<file path="src/rtl/riscv_v_dispatch_queue_pkg.sv">
// Shared types and constants for the scalar-to-vector dispatch queue.
package riscv_v_dispatch_queue_pkg;

  localparam int unsigned RISCV_V_XLEN   = 32;
  localparam int unsigned RISCV_V_INST_W = 32;

  localparam int unsigned RISCV_V_EXT_WR_VSSTATUS = 0;
  localparam int unsigned RISCV_V_EXT_WR_VTYPE    = 1;
  localparam int unsigned RISCV_V_EXT_WR_VL       = 2;
  localparam int unsigned RISCV_V_EXT_WR_VSTART   = 3;
  localparam int unsigned RISCV_V_EXT_WR_VXRM     = 4;
  localparam int unsigned RISCV_V_EXT_WR_VXSAT    = 5;
  localparam int unsigned RISCV_V_CSR_W = RISCV_V_EXT_WR_VXSAT + 1;

  typedef logic [RISCV_V_EXT_WR_VXSAT:RISCV_V_EXT_WR_VSSTATUS] riscv_v_ext_wr_t;

  typedef struct packed {
    logic [RISCV_V_INST_W-1:0] instruction;
    logic [RISCV_V_XLEN-1:0]   rs1_data;
    logic [RISCV_V_XLEN-1:0]   ext_data;
    riscv_v_ext_wr_t           ext_wr;
    logic                      pending;
  } riscv_v_dq_entry_t;

endpackage

</file>
<file path="src/rtl/riscv_v_dispatch_queue_if.sv">
// Issue/return bus between the dispatch queue (master) and the vector unit (slave).
interface riscv_v_dispatch_queue_if
  import riscv_v_dispatch_queue_pkg::*;
#(
  parameter int unsigned XLEN   = RISCV_V_XLEN,
  parameter int unsigned INST_W = RISCV_V_INST_W,
  parameter int unsigned CSR_W  = RISCV_V_CSR_W
) ();

  logic              vu_valid;
  logic              vu_ready;
  logic [INST_W-1:0] vu_instruction;
  logic [XLEN-1:0]   vu_rs1_data;
  logic [XLEN-1:0]   vu_ext_data;
  logic [CSR_W-1:0]  vu_ext_wr;
  logic              vu_ret_valid;
  logic [XLEN-1:0]   vu_ret_data;

  modport master (
    output vu_valid, vu_instruction, vu_rs1_data, vu_ext_data, vu_ext_wr,
    input  vu_ready, vu_ret_valid, vu_ret_data
  );

  modport slave (
    input  vu_valid, vu_instruction, vu_rs1_data, vu_ext_data, vu_ext_wr,
    output vu_ready, vu_ret_valid, vu_ret_data
  );

endinterface

</file>
<file path="src/rtl/riscv_v_dq_mem.sv">
// Entry storage: full-entry allocation write, EXE operand back-fill write, head read.
module riscv_v_dq_mem
  import riscv_v_dispatch_queue_pkg::*;
#(
  parameter int unsigned DEPTH = 4
) (
  input  logic                       clk,
  input  logic                       rst,
  input  logic                       clear,
  input  logic                       alloc_en,
  input  logic [$clog2(DEPTH)-1:0]   alloc_ptr,
  input  riscv_v_dq_entry_t          alloc_entry,
  input  logic                       cap_en,
  input  logic [$clog2(DEPTH)-1:0]   cap_ptr,
  input  logic [RISCV_V_XLEN-1:0]    cap_data,
  input  logic                       pop_en,
  input  logic [$clog2(DEPTH)-1:0]   rd_ptr,
  output riscv_v_dq_entry_t          rd_entry,
  output logic                       rd_valid
);

  riscv_v_dq_entry_t mem [DEPTH];
  logic [DEPTH-1:0]  valid;

  always_ff @(posedge clk or negedge rst) begin
    if (!rst) begin
      valid <= '0;
      for (int unsigned i = 0; i < DEPTH; i++) mem[i] <= '0;
    end else if (clear) begin
      valid <= '0;
      for (int unsigned i = 0; i < DEPTH; i++) mem[i].pending <= 1'b0;
    end else begin
      // Allocation never targets the head while it is poppable, so the pop
      // clear and the allocation set cannot collide on one index.
      if (pop_en) valid[rd_ptr] <= 1'b0;
      if (alloc_en) begin
        mem[alloc_ptr]   <= alloc_entry;
        valid[alloc_ptr] <= 1'b1;
      end
      if (cap_en) begin
        mem[cap_ptr].ext_data <= cap_data;
        mem[cap_ptr].pending  <= 1'b0;
      end
    end
  end

  assign rd_entry = mem[rd_ptr];
  assign rd_valid = valid[rd_ptr];

endmodule

</file>
<file path="src/rtl/riscv_v_dispatch_queue.sv">
// In-order dispatch queue decoupling the scalar ID/EXE stages from the vector unit,
// with a registered scalar writeback path back to the integer register file.
module riscv_v_dispatch_queue
  import riscv_v_dispatch_queue_pkg::*;
#(
  parameter int unsigned DEPTH  = 4,
  parameter int unsigned XLEN   = RISCV_V_XLEN,
  parameter int unsigned INST_W = RISCV_V_INST_W,
  parameter int unsigned CSR_W  = RISCV_V_CSR_W
) (
  input  logic                       clk,
  input  logic                       rst,
  input  logic                       clear_pipe,
  input  logic                       riscv_stall,
  input  logic                       id_valid,
  input  logic [INST_W-1:0]          instruction_id,
  input  logic [XLEN-1:0]            int_rf_rd_data_id,
  input  logic [CSR_W-1:0]           ext_wr_id,
  input  logic [XLEN-1:0]            ext_data_in_exe,
  output logic                       riscv_v_stall,
  output logic [$clog2(DEPTH+1)-1:0] count,
  riscv_v_dispatch_queue_if.master   vu,
  output logic                       int_rf_wr_en_wb,
  output logic [XLEN-1:0]            int_rf_wr_data_wb
);

  localparam int unsigned PTR_W = $clog2(DEPTH);
  localparam int unsigned CNT_W = $clog2(DEPTH + 1);

  logic [PTR_W-1:0]  wr_ptr, rd_ptr, exe_capture_ptr;
  logic              exe_capture_valid;
  logic              full, alloc, capture, pop;
  logic              head_valid;
  riscv_v_dq_entry_t alloc_entry, head;

  assign full          = (count == CNT_W'(DEPTH));
  assign riscv_v_stall = full;

  // Full is judged on the registered count: a same-cycle pop does not open a slot.
  assign alloc   = id_valid & ~riscv_stall & ~clear_pipe & ~full;
  assign capture = exe_capture_valid & ~riscv_stall & ~clear_pipe;
  assign pop     = vu.vu_valid & vu.vu_ready;

  always_comb begin
    alloc_entry             = '0;
    alloc_entry.instruction = instruction_id;
    alloc_entry.rs1_data    = int_rf_rd_data_id;
    alloc_entry.ext_wr      = ext_wr_id;
    alloc_entry.pending     = 1'b1;
  end

  riscv_v_dq_mem #(.DEPTH(DEPTH)) u_mem (
    .clk         (clk),
    .rst         (rst),
    .clear       (clear_pipe),
    .alloc_en    (alloc),
    .alloc_ptr   (wr_ptr),
    .alloc_entry (alloc_entry),
    .cap_en      (capture),
    .cap_ptr     (exe_capture_ptr),
    .cap_data    (ext_data_in_exe),
    .pop_en      (pop),
    .rd_ptr      (rd_ptr),
    .rd_entry    (head),
    .rd_valid    (head_valid)
  );

  assign vu.vu_valid       = (count != '0) & head_valid & ~head.pending;
  assign vu.vu_instruction = head.instruction;
  assign vu.vu_rs1_data    = head.rs1_data;
  assign vu.vu_ext_data    = head.ext_data;
  assign vu.vu_ext_wr      = head.ext_wr;

  always_ff @(posedge clk or negedge rst) begin
    if (!rst) begin
      wr_ptr            <= '0;
      rd_ptr            <= '0;
      count             <= '0;
      exe_capture_ptr   <= '0;
      exe_capture_valid <= 1'b0;
    end else if (clear_pipe) begin
      wr_ptr            <= '0;
      rd_ptr            <= '0;
      count             <= '0;
      exe_capture_valid <= 1'b0;
    end else begin
      if (alloc) begin
        wr_ptr            <= wr_ptr + PTR_W'(1);
        exe_capture_ptr   <= wr_ptr;
        exe_capture_valid <= 1'b1;
      end else if (capture) begin
        exe_capture_valid <= 1'b0;
      end
      if (pop) rd_ptr <= rd_ptr + PTR_W'(1);
      unique case ({alloc, pop})
        2'b10:   count <= count + CNT_W'(1);
        2'b01:   count <= count - CNT_W'(1);
        default: ;
      endcase
    end
  end

  // Writeback commits results of already-issued instructions regardless of flush/stall.
  always_ff @(posedge clk or negedge rst) begin
    if (!rst) begin
      int_rf_wr_en_wb   <= 1'b0;
      int_rf_wr_data_wb <= '0;
    end else begin
      int_rf_wr_en_wb <= vu.vu_ret_valid;
      if (vu.vu_ret_valid) int_rf_wr_data_wb <= vu.vu_ret_data;
    end
  end

endmodule

</file>
<file path="src/flat_wrapper.sv">
// flat-port wrapper written by rule: the top's interface ports become plain ports
module riscv_v_dispatch_queue_flat import riscv_v_dispatch_queue_pkg::*;
#(
  parameter int unsigned DEPTH  = 4,
  parameter int unsigned XLEN   = RISCV_V_XLEN,
  parameter int unsigned INST_W = RISCV_V_INST_W,
  parameter int unsigned CSR_W  = RISCV_V_CSR_W
)
  (clk, rst, clear_pipe, riscv_stall, id_valid, instruction_id, int_rf_rd_data_id, ext_wr_id, ext_data_in_exe, riscv_v_stall, count, int_rf_wr_en_wb, int_rf_wr_data_wb, vu_vu_valid, vu_vu_instruction, vu_vu_rs1_data, vu_vu_ext_data, vu_vu_ext_wr, vu_vu_ready, vu_vu_ret_valid, vu_vu_ret_data);
  riscv_v_dispatch_queue_if #(.XLEN(XLEN), .INST_W(INST_W), .CSR_W(CSR_W)) vu_i ();
  input  logic clk;
  input  logic rst;
  input  logic clear_pipe;
  input  logic riscv_stall;
  input  logic id_valid;
  input  logic [INST_W-1:0] instruction_id;
  input  logic [XLEN-1:0] int_rf_rd_data_id;
  input  logic [CSR_W-1:0] ext_wr_id;
  input  logic [XLEN-1:0] ext_data_in_exe;
  output logic riscv_v_stall;
  output logic [$clog2(DEPTH+1)-1:0] count;
  output logic int_rf_wr_en_wb;
  output logic [XLEN-1:0] int_rf_wr_data_wb;
  output wire logic [$bits(vu_i.vu_valid)-1:0] vu_vu_valid;
  output wire logic [$bits(vu_i.vu_instruction)-1:0] vu_vu_instruction;
  output wire logic [$bits(vu_i.vu_rs1_data)-1:0] vu_vu_rs1_data;
  output wire logic [$bits(vu_i.vu_ext_data)-1:0] vu_vu_ext_data;
  output wire logic [$bits(vu_i.vu_ext_wr)-1:0] vu_vu_ext_wr;
  input wire logic [$bits(vu_i.vu_ready)-1:0] vu_vu_ready;
  input wire logic [$bits(vu_i.vu_ret_valid)-1:0] vu_vu_ret_valid;
  input wire logic [$bits(vu_i.vu_ret_data)-1:0] vu_vu_ret_data;
  assign vu_vu_valid = vu_i.vu_valid;
  assign vu_vu_instruction = vu_i.vu_instruction;
  assign vu_vu_rs1_data = vu_i.vu_rs1_data;
  assign vu_vu_ext_data = vu_i.vu_ext_data;
  assign vu_vu_ext_wr = vu_i.vu_ext_wr;
  assign vu_i.vu_ready = vu_vu_ready;
  assign vu_i.vu_ret_valid = vu_vu_ret_valid;
  assign vu_i.vu_ret_data = vu_vu_ret_data;
  riscv_v_dispatch_queue #(.DEPTH(DEPTH), .XLEN(XLEN), .INST_W(INST_W), .CSR_W(CSR_W)) u_core (.clk(clk), .rst(rst), .clear_pipe(clear_pipe), .riscv_stall(riscv_stall), .id_valid(id_valid), .instruction_id(instruction_id), .int_rf_rd_data_id(int_rf_rd_data_id), .ext_wr_id(ext_wr_id), .ext_data_in_exe(ext_data_in_exe), .riscv_v_stall(riscv_v_stall), .count(count), .vu(vu_i), .int_rf_wr_en_wb(int_rf_wr_en_wb), .int_rf_wr_data_wb(int_rf_wr_data_wb));
endmodule
</file>
<file path="config.mk">
export PLATFORM = asap7
export DESIGN_NAME = riscv_v_dispatch_queue_flat
export DESIGN_NICKNAME = d
export VERILOG_FILES = /design/src/rtl/riscv_v_dispatch_queue_pkg.sv /design/src/rtl/riscv_v_dispatch_queue_if.sv /design/src/rtl/riscv_v_dq_mem.sv /design/src/rtl/riscv_v_dispatch_queue.sv /design/src/flat_wrapper.sv
export SDC_FILE = /design/constraint.sdc
export NUM_CORES = 1
export LEC_CHECK = 0
export ABC_AREA = 1
export BUFFER_PORTS_ARGS = -buffer_cell BUFx2_ASAP7_75t_R
export CAP_MARGIN = 0
export CELL_PAD_IN_SITES_DETAIL_PLACEMENT = 0
export CELL_PAD_IN_SITES_GLOBAL_PLACEMENT = 1
export CORE_MARGIN = 1.5
export CORE_UTILIZATION = 44
export CORNER = BC
export DETAILED_ROUTE_END_ITERATION = 6
export PLACE_DENSITY = 0.76
export SYNTH_ARGS = -nofsm -noshare
export SYNTH_HDL_FRONTEND = slang
export SYNTH_HIERARCHICAL = 1
export SYNTH_MINIMUM_KEEP_SIZE = 0
export SYNTH_SLANG_ARGS = --single-unit
</file>
<file path="constraint.sdc">
# times in ps, capacitances in fF
create_clock -name clk -period 250 [get_ports clk]
set_input_delay 25 -clock clk [delete_from_list [all_inputs] [get_ports clk]]
set_output_delay 25 -clock clk [all_outputs]
set_load 0.5 [all_outputs]
</file>
<file path="asap7_excerpts/config.mk">
# Some lines of asap7/config.mk
# The design's config.mk overrides what is set with ?=.
export DONT_USE_CELLS          = *x1p*_ASAP7* *xp*_ASAP7*
export DONT_USE_CELLS          += SDF* ICG*
export IO_PLACER_H             ?= M4
export IO_PLACER_V             ?= M5
export PLACE_DENSITY ?= 0.60
export MIN_ROUTING_LAYER       ?= M2
export MIN_CLK_ROUTING_LAYER   ?= M4
export MAX_ROUTING_LAYER       ?= M7
</file>
<file path="asap7_excerpts/tech.lef">
# Some lines of asap7/lef/asap7_tech_1x_201209.lef
LAYER M1
  TYPE ROUTING ;
  DIRECTION VERTICAL ;
  PITCH 0.036 ;
  WIDTH 0.018 ;
END M1
LAYER M2
  TYPE ROUTING ;
  DIRECTION HORIZONTAL ;
  WIDTH 0.018 ;
  PITCH 0.045 0.036 ;
END M2
LAYER M3
  TYPE ROUTING ;
  DIRECTION VERTICAL ;
  PITCH 0.036 ;
  WIDTH 0.018 ;
END M3
LAYER M4
  TYPE ROUTING ;
  DIRECTION HORIZONTAL ;
  PITCH 0.048 ;
  WIDTH 0.024 ;
END M4
LAYER M5
  TYPE ROUTING ;
  DIRECTION VERTICAL ;
  PITCH 0.048 ;
  WIDTH 0.024 ;
END M5
LAYER M6
  TYPE ROUTING ;
  DIRECTION HORIZONTAL ;
  PITCH 0.064 ;
  WIDTH 0.032 ;
END M6
LAYER M7
  TYPE ROUTING ;
  DIRECTION VERTICAL ;
  PITCH 0.064 ;
  WIDTH 0.032 ;
  TYPE ROUTING ;
  DIRECTION VERTICAL ;
END M7
# Some lines of asap7/lef/asap7sc7p5t_28_R_1x_220121a.lef
SITE asap7sc7p5t
  CLASS CORE ;
  SIZE 0.054 BY 0.270 ;
END asap7sc7p5t
</file>
<file path="asap7_excerpts/setRC.tcl">
# Some lines of asap7/setRC.tcl
# kohm/um and fF/um, for estimates until the routed wires are extracted.
set_layer_rc -layer M2 -resistance 4.62311E-02 -capacitance 1.84542E-01
set_layer_rc -layer M3 -resistance 3.63251E-02 -capacitance 1.53955E-01
set_layer_rc -layer M4 -resistance 2.03083E-02 -capacitance 1.89434E-01
set_layer_rc -layer M5 -resistance 1.93005E-02 -capacitance 1.71593E-01
set_layer_rc -layer M6 -resistance 1.18619E-02 -capacitance 1.76146E-01
set_layer_rc -layer M7 -resistance 1.25311E-02 -capacitance 1.47030E-01
set_wire_rc -signal -resistance 3.23151E-02 -capacitance 1.73323E-01
set_wire_rc -clock -resistance 5.13971E-02 -capacitance 1.44549E-01
</file>
<file path="asap7_excerpts/cells.lib">
/* An excerpt, not the whole library; the values are those that the flow read. Cells: for some kinds
   of gate, the type with the most instances after synthesis of run 1. It also covers part of the
   worst setup path after synthesis of run 1. Some of that path's arcs have their delay table, with
   only the index points near the path's slews and loads. The other tables are samples, cut to their
   first index points. All files have the units and conditions of the first. Other cells, attributes
   and tables are omitted. */
/* asap7/lib/NLDM/asap7sc7p5t_INVBUF_RVT_FF_nldm_220122.lib.gz */
library (asap7sc7p5t_INVBUF_RVT_FF_nldm_211120) {
  delay_model : table_lookup;
  capacitive_load_unit (1,ff);
  leakage_power_unit : "1pW";
  time_unit : "1ps";
  voltage_unit : "1V";
  nom_temperature : 0;
  nom_voltage : 0.77;
  operating_conditions (PVT_0P77V_0C) {
    process : 1;
    temperature : 0;
    voltage : 0.77;
  }
  lu_table_template (delay_template_7x7_x1) {
    variable_1 : input_net_transition;
    variable_2 : total_output_net_capacitance;
  }
  cell (INVx1_ASAP7_75t_R) {
    area : 0.04374;
    leakage_power () {
      value : 32.6162;
    }
    pin (Y) {
      direction : output;
      function : "!A";
      max_capacitance : 46.08;
      timing () {
        related_pin : "A";
        timing_sense : negative_unate;
        timing_type : combinational;
        cell_fall (delay_template_7x7_x1) {
          index_1 ("40, 80, 160");
          index_2 ("2.88, 5.76, 11.52");
          values ( \
            "18.6943, 27.2499, 40.9069", \
            "24.021, 35.6269, 53.035", \
            "30.6629, 45.8437, 69.4384" \
          );
        }
      }
    }
    pin (A) {
      direction : input;
      capacitance : 0.683716;
    }
  }
}
/* asap7/lib/NLDM/asap7sc7p5t_OA_RVT_FF_nldm_211120.lib.gz */
library (asap7sc7p5t_OA_RVT_FF_nldm_211120) {
  lu_table_template (delay_template_7x7_x1) {
    variable_1 : input_net_transition;
    variable_2 : total_output_net_capacitance;
  }
  cell (OAI21x1_ASAP7_75t_R) {
    area : 0.11664;
    leakage_power () {
      value : 91.5746;
    }
    pin (Y) {
      direction : output;
      function : "(!A1 * !A2) + (!B)";
      max_capacitance : 46.08;
      timing () {
        related_pin : "A2";
        timing_sense : negative_unate;
        timing_type : combinational;
        cell_rise (delay_template_7x7_x1) {
          index_1 ("5, 10, 20");
          index_2 ("0.72, 1.44, 2.88");
          values ( \
            "7.62249, 9.5004, 13.1941", \
            "8.79694, 10.7015, 14.4116", \
            "10.6223, 12.7978, 16.8088" \
          );
        }
      }
    }
    pin (A1) {
      direction : input;
      capacitance : 1.23921;
    }
    pin (A2) {
      direction : input;
      capacitance : 1.07892;
    }
    pin (B) {
      direction : input;
      capacitance : 1.37889;
    }
  }
}
/* asap7/lib/NLDM/asap7sc7p5t_SIMPLE_RVT_FF_nldm_211120.lib.gz */
library (asap7sc7p5t_SIMPLE_RVT_FF_nldm_250407) {
  lu_table_template (delay_template_7x7) {
    variable_1 : input_net_transition;
    variable_2 : total_output_net_capacitance;
  }
  cell (NAND2x1_ASAP7_75t_R) {
    area : 0.08748;
    cell_leakage_power : 73.0228;
    leakage_power () {
      value : 73.0228;
    }
    pin (Y) {
      direction : output;
      function : "(!A) + (!B)";
      max_capacitance : 46.08;
    }
    pin (A) {
      direction : input;
      capacitance : 1.07898;
    }
    pin (B) {
      direction : input;
      capacitance : 1.08055;
    }
  }
  cell (NAND2x2_ASAP7_75t_R) {
    area : 0.1458;
    pin (Y) {
      direction : output;
      function : "(!A) + (!B)";
      max_capacitance : 92.16;
      timing () {
        related_pin : "B";
        timing_sense : negative_unate;
        timing_type : combinational;
        cell_rise (delay_template_7x7) {
          index_1 ("10, 20, 40, 80");
          index_2 ("5.76, 11.52, 23.04");
          values ( \
            "14.0515, 21.8378, 37.182", \
            "17.418, 25.23, 40.6147", \
            "22.9483, 32.1045, 47.5638", \
            "30.8732, 42.9056, 61.3501" \
          );
        }
      }
    }
    pin (A) {
      direction : input;
      capacitance : 2.09909;
    }
    pin (B) {
      direction : input;
      capacitance : 2.22176;
    }
  }
  cell (NOR2x1_ASAP7_75t_R) {
    area : 0.08748;
    cell_leakage_power : 45.8729;
    leakage_power () {
      value : 45.8729;
    }
    pin (Y) {
      direction : output;
      function : "(!A * !B)";
      max_capacitance : 46.08;
    }
    pin (A) {
      direction : input;
      capacitance : 1.08944;
    }
    pin (B) {
      direction : input;
      capacitance : 1.10419;
    }
  }
}
/* asap7/lib/NLDM/asap7sc7p5t_SEQ_RVT_FF_nldm_220123.lib */
library (asap7sc7p5t_SEQ_RVT_FF_nldm_220123) {
  lu_table_template (delay_template_7x7) {
    variable_1 : input_net_transition;
    variable_2 : total_output_net_capacitance;
  }
  power_lut_template (passive_power_template_7x1) {
    variable_1 : input_transition_time;
  }
  cell (DFFASRHQNx1_ASAP7_75t_R) {
    area : 0.37908;
    leakage_power () {
      value : 190.671;
    }
    pin (QN) {
      direction : output;
      function : "IQN";
      max_capacitance : 46.08;
      timing () {
        related_pin : "CLK";
        timing_sense : non_unate;
        timing_type : rising_edge;
        cell_fall (delay_template_7x7) {
          index_1 ("5, 10");
          index_2 ("0.72, 1.44, 2.88, 5.76");
          values ( \
            "36.5224, 40.4407, 46.7566, 56.3899", \
            "38.0546, 41.9779, 48.2945, 57.9249" \
          );
        }
      }
    }
    pin (CLK) {
      direction : input;
      capacitance : 0.503152;
      internal_power () {
        when : "(!D * !RESETN * !SETN * !QN)";
        rise_power (passive_power_template_7x1) {
          index_1 ("5, 10");
          values ( \
            "0.3345, 0.32966" \
          );
        }
      }
    }
    pin (D) {
      direction : input;
      capacitance : 0.623429;
    }
    pin (RESETN) {
      direction : input;
      capacitance : 0.802909;
    }
    pin (SETN) {
      direction : input;
      capacitance : 1.16446;
    }
    ff (IQN,IQNN) {
      clear : "!SETN";
      clocked_on : "CLK";
      next_state : "!D";
      preset : "!RESETN";
    }
  }
}
</file>
# Use of the excerpt's cells after synthesis of run 1
# cell n area_um2
set synth_cells_by_type {}
lappend synth_cells_by_type {NAND2x1 525 45.927}
lappend synth_cells_by_type {DFFASRHQNx1 459 173.998}
lappend synth_cells_by_type {NOR2x1 423 37.004}
lappend synth_cells_by_type {INVx1 342 14.959}
lappend synth_cells_by_type {OAI21x1 291 33.942}
lappend synth_cells_by_type {NAND2x2 9 1.312}
lappend synth_cells_by_type {{other types (27)} 855 90.877}
lappend synth_cells_by_type {total 2904 398.019}

# Cell delays on the worst setup path before layout of run 1
# No wires, ideal clock.
dict set report synth_path_start {
  kind {register to register}
  launch_clock_arrival_ps 0.0
}
# cell pins edge_in_out in_slew_ps fanout output_load_fF cell_delay_ps out_arrival_ps
set synth_arcs {}
lappend synth_arcs {DFFASRHQNx1 {CLK to QN} {rise to fall} 0.0 3 2.34 42.9 42.9}
lappend synth_arcs {INVx1 {A to Y} {fall to rise} 23.9 5 6.14 26.0 68.9}
lappend synth_arcs {INVx1 {A to Y} {rise to fall} 40.0 3 3.94 21.8 90.7}
lappend synth_arcs {NAND2x2 {B to Y} {fall to rise} 27.6 10 5.88 19.7 110.4}
lappend synth_arcs {BUFx2 {A to Y} {rise to rise} 24.4 10 6.49 25.3 135.7}
lappend synth_arcs {OA22x2 {A2 to Y} {rise to rise} 22.4 1 1.08 20.2 156.0}
lappend synth_arcs {NAND2x1 {B to Y} {rise to fall} 7.8 1 1.09 6.6 162.5}
lappend synth_arcs {NOR2x1 {A to Y} {fall to rise} 8.4 2 2.71 13.0 175.5}
lappend synth_arcs {OAI21x1 {B to Y} {rise to fall} 19.1 3 3.56 16.4 191.9}
lappend synth_arcs {NOR2x2 {B to Y} {fall to rise} 22.4 4 5.06 16.0 207.8}
lappend synth_arcs {NAND2x2 {B to Y} {rise to fall} 21.5 3 5.06 13.3 221.1}
lappend synth_arcs {NAND2x2 {A to Y} {fall to rise} 17.6 3 3.24 14.4 235.5}
lappend synth_arcs {NAND2x1 {B to Y} {rise to fall} 16.9 1 1.08 8.2 243.7}
lappend synth_arcs {OAI21x1 {A2 to Y} {fall to rise} 11.3 1 0.62 8.8 252.5}
dict set report synth_path_end {
  t_arrival_ps 252.5
  t_required_ps 234.9
  setup_slack_ps -17.5
}

==> key figures, run 1 <==
Power and ir drop
  – Reg power frac: 0.383
  – Maximum VDD drop: roughly 7500 µV
  – Leakage power of the design: approximately 280 nW
  – Switching fraction of total power: 0.3240
  – Comb pwr share: 0.314
  – Overall Power: around 7.4 mW
  – Switch Pwr: between 2 and 2.5 mW
  – Clock network power share: 0.304
  – P per Cell Area: roughly 14000 nW/µm²
  – Cell-internal power: 5.008 mW

Yosys
  – Total number of yosys warnings: 34
  – Proportion of synthesized chip area in sequential cells: 0.4372
  – Syn Std Cell Area: 398.0 µm²
  – Synthesized area divided by synthesized cell count: between 0.1 and 0.15 µm²
  – Share of flip-flops with an asynchronous set or reset: 1.000
  – Gate Count Post-Synth: ~2900
  – Post-synth cell types: 33
  – Synthesis-stage register bit count: 459
  – Leading register cell type out of synthesis: DFFASRHQNx1

STA
  – Number of hold violations in the final report: 0
  – Tcrit/Tclk final: 1.258
  – Unrepaired setup endpoints after global routing: yes
  – Total setup violations reported at the end of the flow: ~110
  – Pins over their slew limit: 0
  – Min Clock Period, post-route: between 300 and 400 ps
  – Hold WS: around 2.1 ps
  – Relative slew slack: 0.4938
  – Transition time at the pin with the least slew margin: between 150 and 200 ps
  – Achievable Freq: 3180 MHz
  – Final Skew: 6.741 ps
  – Min setup slack post-route: -64.45 ps
  – Accumulated negative setup slack: -4341 ps

Routing
  – Iteration-0 DRC count of the detailed router: 468
  – DR vias: a little over 30000
  – Post-route antenna net violation count: 0
  – Avg Vias per Cell: 6.643
  – Wire length reported by the detailed router: just over 10000 µm
  – Number of design rule violations left after detail routing: 0
  – Routed wire length per instance: between 2 and 2.5 µm
  – Routed length on M4: roughly 880 µm
  – M3 wire len: a little over 5000 µm
  – Length of the first detailed-routing pass in iterations: 7
  – M2 wire length: 4044 µm

Clock tree
  – H-Tree Level Count: 1
  – Number of buffers created by CTS: 27
  – Longest Clk Path Bufs: 3
  – Clock tree from TritonCTS: built
  – Total number of clock tree sinks: ~460
  – Clock Pin Slew Worst Setup and Hold Paths: about 17 ps
  – Clock latency on the worst-skew pair: 75 ps
  – Clock Tree Root: BUFx8

Setup path
  – Crit end category: output pin
  – Biggest fanout along the worst timing path: 32
  – Classification of the worst setup path: reg2out
  – Kind of launch point of the worst setup path: flip-flop
  – Required time of the worst setup path: around 230 ps
  – Data arrival, critical path: ~290 ps

Finish
  – Layout net count: between 4000 and 5000
  – Area added between synthesis and finish: 30.08%
  – Antenna diode count: 0
  – Utilization after layout: 0.5806
  – Share of final-layout standard cells stronger than drive strength 1: 0.2898
  – Non-filler instance count after layout: 4627
  – Fill cell count: 4836

Run status
  – Run status: finished with violations
  – Violations in the final reports: negative setup slack

Die
  – Area of the placeable core: roughly 890 µm²
  – Starting density of the core: 0.4464
  – Chip width: approximately 33 µm
  – Chip height: approximately 33 µm
  – Die Outline Area: 1094 µm²
  – Number of core rows: 110
  – I/O pin total: roughly 280

Run
  – Total of max-cap violations: 0

Placement
  – Port Buf Inserts: 280
  – Number of placed cells counting well taps: about 3900
  – Gpl congestion: about 0.55
  – Final HPWL DP: around 6200 µm

Global routing
  – Wire length of the first global-routing pass: around 16000 µm
  – Global routing usage summed across all routing layers: 0.1092
  – Vias in the first global route: 27765
  – Largest net degree at the start of global routing: 85
  – Grt ovf: 0

Hold path
  – Classification of the worst-slack hold path: in2reg
[timing repair]
item                       in CTS  in global routing
hold buffers                  573                  0
pin swaps                      43                 72
cloned                         12                  9
hold endpoints to repair      692                  0
setup buffers                  18                 21
setup endpoints to repair     108                137
resized for setup             162                 84
[cells in the mapped netlist (4+ instances only)]
cell type | instances | area (µm²)
AO21x1 | 244 | 21.35
BUFx2 | 128 | 9.331
NOR2x2 | 6 | 0.8748
OR4x1 | 41 | 4.184
NAND3x1 | 4 | 0.6415
OAI21x1 | 291 | 33.94
OA21x2 | 10 | 1.021
BUFx3 | 59 | 5.161
OR2x2 | 22 | 1.925
NOR3x1 | 97 | 15.56
BUFx6f | 11 | 1.604
AOI21x1 | 69 | 8.048
DFFASRHQNx1 | 459 | 174.0
AO22x1 | 44 | 5.774
INVx1 | 342 | 14.96
NOR2x1 | 423 | 37.00
OA22x2 | 42 | 6.124
AOI22x1 | 40 | 5.832
NAND2x1 | 525 | 45.93
INVx2 | 6 | 0.3499
AND3x1 | 4 | 0.3499
NAND2x2 | 9 | 1.312
AND2x2 | 15 | 1.312
[sequential cells by signal, indices dropped and copies added, names as in the netlist]
register and cells:
u_core/int_rf_wr_en_wb 1, u_core/rd_ptr 2, u_core/u_mem/mem 412, u_core/u_mem/valid 4
u_core/exe_capture_ptr 2, u_core/count 3, u_core/wr_ptr 2, u_core/int_rf_wr_data_wb 32
u_core/exe_capture_valid 1
[critical path, stage by stage, from the launching register on]
cell         delay (ps)
DFFASRHQNx1          49
INVx3                19
NOR2x2               17
BUFx6f               19
AND2x2               33
OR4x1                31
BUFx3                16
[cell families (layout without fill, tap and decap cells)]
family	Yosys count	in the layout	share of synthesized area
AO/OA/AOI/OAI	741	741	0.2065
XOR/XNOR	1	1	0.0004396
other	3	588	0.0003297
flip-flops	459	459	0.4372
buffers and inverters	552	1414	0.08048
AND/OR/NAND/NOR	1148	1148	0.2751
[final timing paths]
| kind | to | slack (ps) | start | cells after the start |
|---|---|---|---|---|
| max in group asynchronous | u_core/u_mem/mem[338] | 121 | rst | 6 |
| max reg2reg | u_core/u_mem/valid[2] | -1 | u_core/rd_ptr[0] | 13 |
| min reg2reg | u_core/u_mem/mem[258] | 46 | u_core/u_mem/mem[258] | 2 |
| min | u_core/u_mem/mem[239] | 2 | ext_data_in_exe[26] | 7 |
| max | vu_vu_ext_data[3] | -64 | u_core/rd_ptr[0] | 6 |
| min in group asynchronous | u_core/u_mem/mem[394] | 13 | rst | 5 |
[power groups by stage]
| stage | logic (mW) | registers, mW | clock network [mW] |
|---|---|---|---|
| floorplan | 1.45 | 2.86 | 0 |
| global placement | 1.96 | 2.88 | 0 |
| detailed placement | 1.96 | 2.88 | 0 |
| CTS | 2.28 | 2.83 | 2.27 |
| global route | 2.44 | 2.85 | 2.34 |
| finish | 2.32 | 2.84 | 2.25 |
[placed cells by master (no fill, tap or decap), types with 40 or more instances in the layout]
| master | Yosys | final |
|---|---|---|
| BUFx6f | 11 | 58 |
| AO21x1 | 244 | 244 |
| OA22x2 | 42 | 42 |
| OAI21x1 | 291 | 291 |
| AOI21x1 | 69 | 69 |
| TIEHIx1 | 2 | 460 |
| BUFx3 | 59 | 148 |
| NAND2x1 | 525 | 511 |
| NOR2x1 | 423 | 389 |
| NOR3x1 | 97 | 97 |
| OR4x1 | 41 | 41 |
| INVx1 | 342 | 333 |
| TIELOx1 | 1 | 128 |
| DFFASRHQNx1 | 459 | 459 |
| AOI22x1 | 40 | 40 |
| NOR2x2 | 6 | 40 |
| BUFx2 | 128 | 771 |
[per-layer routing]
layer	vias to the layer above	global-route usage	part of all wire
M1	11495	-	-
M4	235	0.01628	0.085
M3	1778	0.2280	0.50
M5	2	0.01661	0.023
M7	-	0	0
M6	0	0	0
M2	17227	0.2701	0.39
[area by class of cell]
class / count / area, µm² / share of cell area
multi-input combinational: 1890 / 195.2 / 0.3769
sequential: 459 / 174.0 / 0.3361
timing repair buffer: 1015 / 87.76 / 0.1695
tie: 588 / 25.72 / 0.04967
inverter: 350 / 15.73 / 0.03038
clock buffer: 39 / 10.47 / 0.02022
tap: 276 / 8.048 / 0.01554
clock inverter: 10 / 0.8748 / 0.001690
[per-stage QoR]
stage                     worst slack (ps)  area [µm²]
final                               -64.45       517.8
after global routing                -75.88       517.8
after CTS                           -49.17       511.4
after detailed placement            -2.480       449.2
after global placement             -0.2752       449.2
after floorplan                    0.06758       423.9
Note: power is estimated with default switching activity, not from simulation.
==> run 2, diff against run 1 <==
--- a/config.mk
+++ b/config.mk
@@ -14,6 +14,7 @@
 export CORE_UTILIZATION = 44
 export CORNER = BC
 export DETAILED_ROUTE_END_ITERATION = 6
+export HOLD_SLACK_MARGIN = 8.0
 export PLACE_DENSITY = 0.76
 export SYNTH_ARGS = -nofsm -noshare
 export SYNTH_HDL_FRONTEND = slang
==> key figures, run 2 (same netlist as run 1, synthesis figures left out) <==
Setup path
  – Slack of the worst reg-to-reg path: -0.8 ps
  – Crit end category: output pin
  – Buffers & Inverters on Critical Path: 3
  – Slowest stage cell, crit path: DFFASRHQNx1
  – Required time of the worst setup path: 225 ps
  – Biggest cell delay along the critical path: around 49 ps
  – Data arrival, critical path: 292 ps
  – Worst reg2reg path depth: 14
  – Kind of launch point of the worst setup path: flip-flop
  – Biggest fanout along the worst timing path: 32
  – Cell count along the critical path: 6
  – Cell family with the largest share of critical-path delay: simple AND/OR/NAND/NOR gates
  – Cell-by-cell listing of the critical path: INVx3 -> NOR2x2 -> BUFx6f -> AND2x2 -> OR4x1 -> BUFx3
  – Classification of the worst setup path: reg2out

STA
  – Achievable Freq: 3160 MHz
  – Final Skew: about 6.4 ps
  – Total setup violations reported at the end of the flow: 105
  – Min Clock Period, post-route: around 320 ps
  – Min setup slack post-route: -66.50 ps
  – Relative slew slack: 0.3558
  – Tcrit/Tclk final: 1.266
  – Transition time at the pin with the least slew margin: 206.2 ps
  – Number of hold violations in the final report: 0
  – Unrepaired setup endpoints after global routing: yes
  – Pins over their slew limit: 0
  – Accumulated negative setup slack: -4240 ps

Clock tree
  – Clock Pin Slew Worst Setup and Hold Paths: around 16 ps
  – Clock latency on the worst-skew pair: approximately 74 ps
  – Total number of clock tree sinks: between 400 and 500
  – Number of buffers created by CTS: 27
  – Clock Tree Root: BUFx8
  – H-Tree Level Count: 1
  – Clock tree from TritonCTS: built
  – Longest Clk Path Bufs: 3

Finish
  – Registers with the most flip-flops: u_core/u_mem/mem: 412 flops, u_core/int_rf_wr_data_wb: 32 flops, u_core/u_mem/valid: 4 flops
  – Fill cell count: around 4800
  – Antenna diode count: 0
  – Utilization after layout: 0.5904
  – Max FFs per register: 412
  – Non-filler instance count after layout: about 4700
  – Area added between synthesis and finish: 32.26%
  – Share of final-layout standard cells stronger than drive strength 1: 0.3094
  – Most common cell after layout, fill and taps aside: BUFx2
  – Layout net count: ~4600
  – Most frequent cells in the layout: BUFx2, NAND2x1, TIEHIx1
  – Final standard cell area without fillers: around 530 µm²
  – Reg with most FFs: u_core/u_mem/mem

Die
  – Area of the placeable core: about 890 µm²
  – Starting density of the core: 0.4464
  – Die Outline Area: around 1100 µm²
  – I/O pin total: between 200 and 300
  – Number of core rows: between 100 and 150
  – Chip width: between 30 and 40 µm
  – Chip height: between 30 and 40 µm

Global routing
  – Global routing usage summed across all routing layers: 0.1117
  – Largest net degree at the start of global routing: between 80 and 90
  – Grt ovf: 0
  – Wire length of the first global-routing pass: around 16000 µm
  – Vias in the first global route: ~29000

Routing
  – Avg Vias per Cell: ~6.6
  – Routed length on M4: slightly below 900 µm
  – M2 wire length: 4095 µm
  – Wire length reported by the detailed router: around 11000 µm
  – M3 wire len: 5328 µm
  – Iteration-0 DRC count of the detailed router: 494
  – DR vias: ~31000
  – Length of the first detailed-routing pass in iterations: 4
  – Routed wire length per instance: about 2.2 µm
  – Post-route antenna net violation count: 0
  – Number of design rule violations left after detail routing: 0

Run status
  – Violations in the final reports: negative setup slack
  – Run status: finished with violations

Hold path
  – Classification of the worst-slack hold path: in2reg
  – Instance count along the most critical hold path: 7

Placement
  – Number of placed cells counting well taps: about 4000
  – Final HPWL DP: between 6000 and 7000 µm
  – Gpl congestion: 0.5465
  – Port Buf Inserts: 280
  – Placed instance area: 449.2 µm²

Power and ir drop
  – Overall Power: around 7.5 mW
  – P per Cell Area: between 10000 and 15000 nW/µm²
  – Maximum VDD drop: about 7500 µV
  – Leakage power of the design: approximately 280 nW

Run
  – Total of max-cap violations: 0
[run 2: timing repair]
item                       CTS  global route
hold buffers               688             0
pin swaps                   43            70
setup buffers               18            20
cloned                      12            10
resized for setup          162            94
setup endpoints to repair  108           137
hold endpoints to repair   859             0
[run 2: area by class of cell]
| class | count | area, µm² | share of cell area |
|---|---|---|---|
| timing repair buffer | 1130 | 96.13 | 0.1826 |
| tap | 276 | 8.048 | 0.01529 |
| tie | 588 | 25.72 | 0.04886 |
| multi-input combinational | 1890 | 195.5 | 0.3713 |
| inverter | 350 | 15.73 | 0.02988 |
| clock buffer | 39 | 10.47 | 0.01989 |
| clock inverter | 10 | 0.8748 | 0.001662 |
| sequential | 459 | 174.0 | 0.3305 |
[run 2: final timing paths]
path	from	to
worst max-delay path	u_core/rd_ptr[0]	vu_vu_ext_data[3]
worst min-delay path	ext_wr_id[1]	u_core/u_mem/mem[105]
worst max register to register	u_core/rd_ptr[0]	u_core/count[2]
worst min register to register	u_core/u_mem/mem[258]	u_core/u_mem/mem[258]
max in group asynchronous	rst	u_core/u_mem/mem[338]
min in group asynchronous	rst	u_core/u_mem/mem[407]
[run 2: per-stage QoR]
stage,setup WS (ps),hold WS [ps]
global placement,-0.2752,29.38
floorplan,0.06758,8.097
finish,-66.50,12.78
detailed placement,-2.480,29.44
CTS,-49.17,8.088
global route,-76.07,9.462
[run 2: per-layer routing]
metal  global-route usage  part of all wire  vias up
M1                      -                 -    11725
M2                 0.2739              0.39    17677
M3                 0.2349              0.50     1744
M4                0.01545             0.082      251
M5                0.01829             0.025        0
M6                      0                 0        0
M7                      0                 0        -
[run 2: where the power goes]
group | total [mW] | switching [mW] | internal [mW]
Sequential | 2.84 | 0.217 | 2.62
Combinational | 2.37 | 1.16 | 1.21
Clock | 2.25 | 1.04 | 1.20
Total | 7.46 | 2.42 | 5.04
[run 2: worst register-to-register path: stages (launching register included)]
cell and delay, ps:
DFFASRHQNx1 48, INVx3 17, NAND2x2 21, INVx3 12, AO22x1 20, OR2x2 17, INVx2 7, NOR2x2 9
OAI21x1 9, BUFx3 16, NOR2x2 13, OAI21x1 14, NAND2x1 10, AND2x2 16, NOR2x1 7
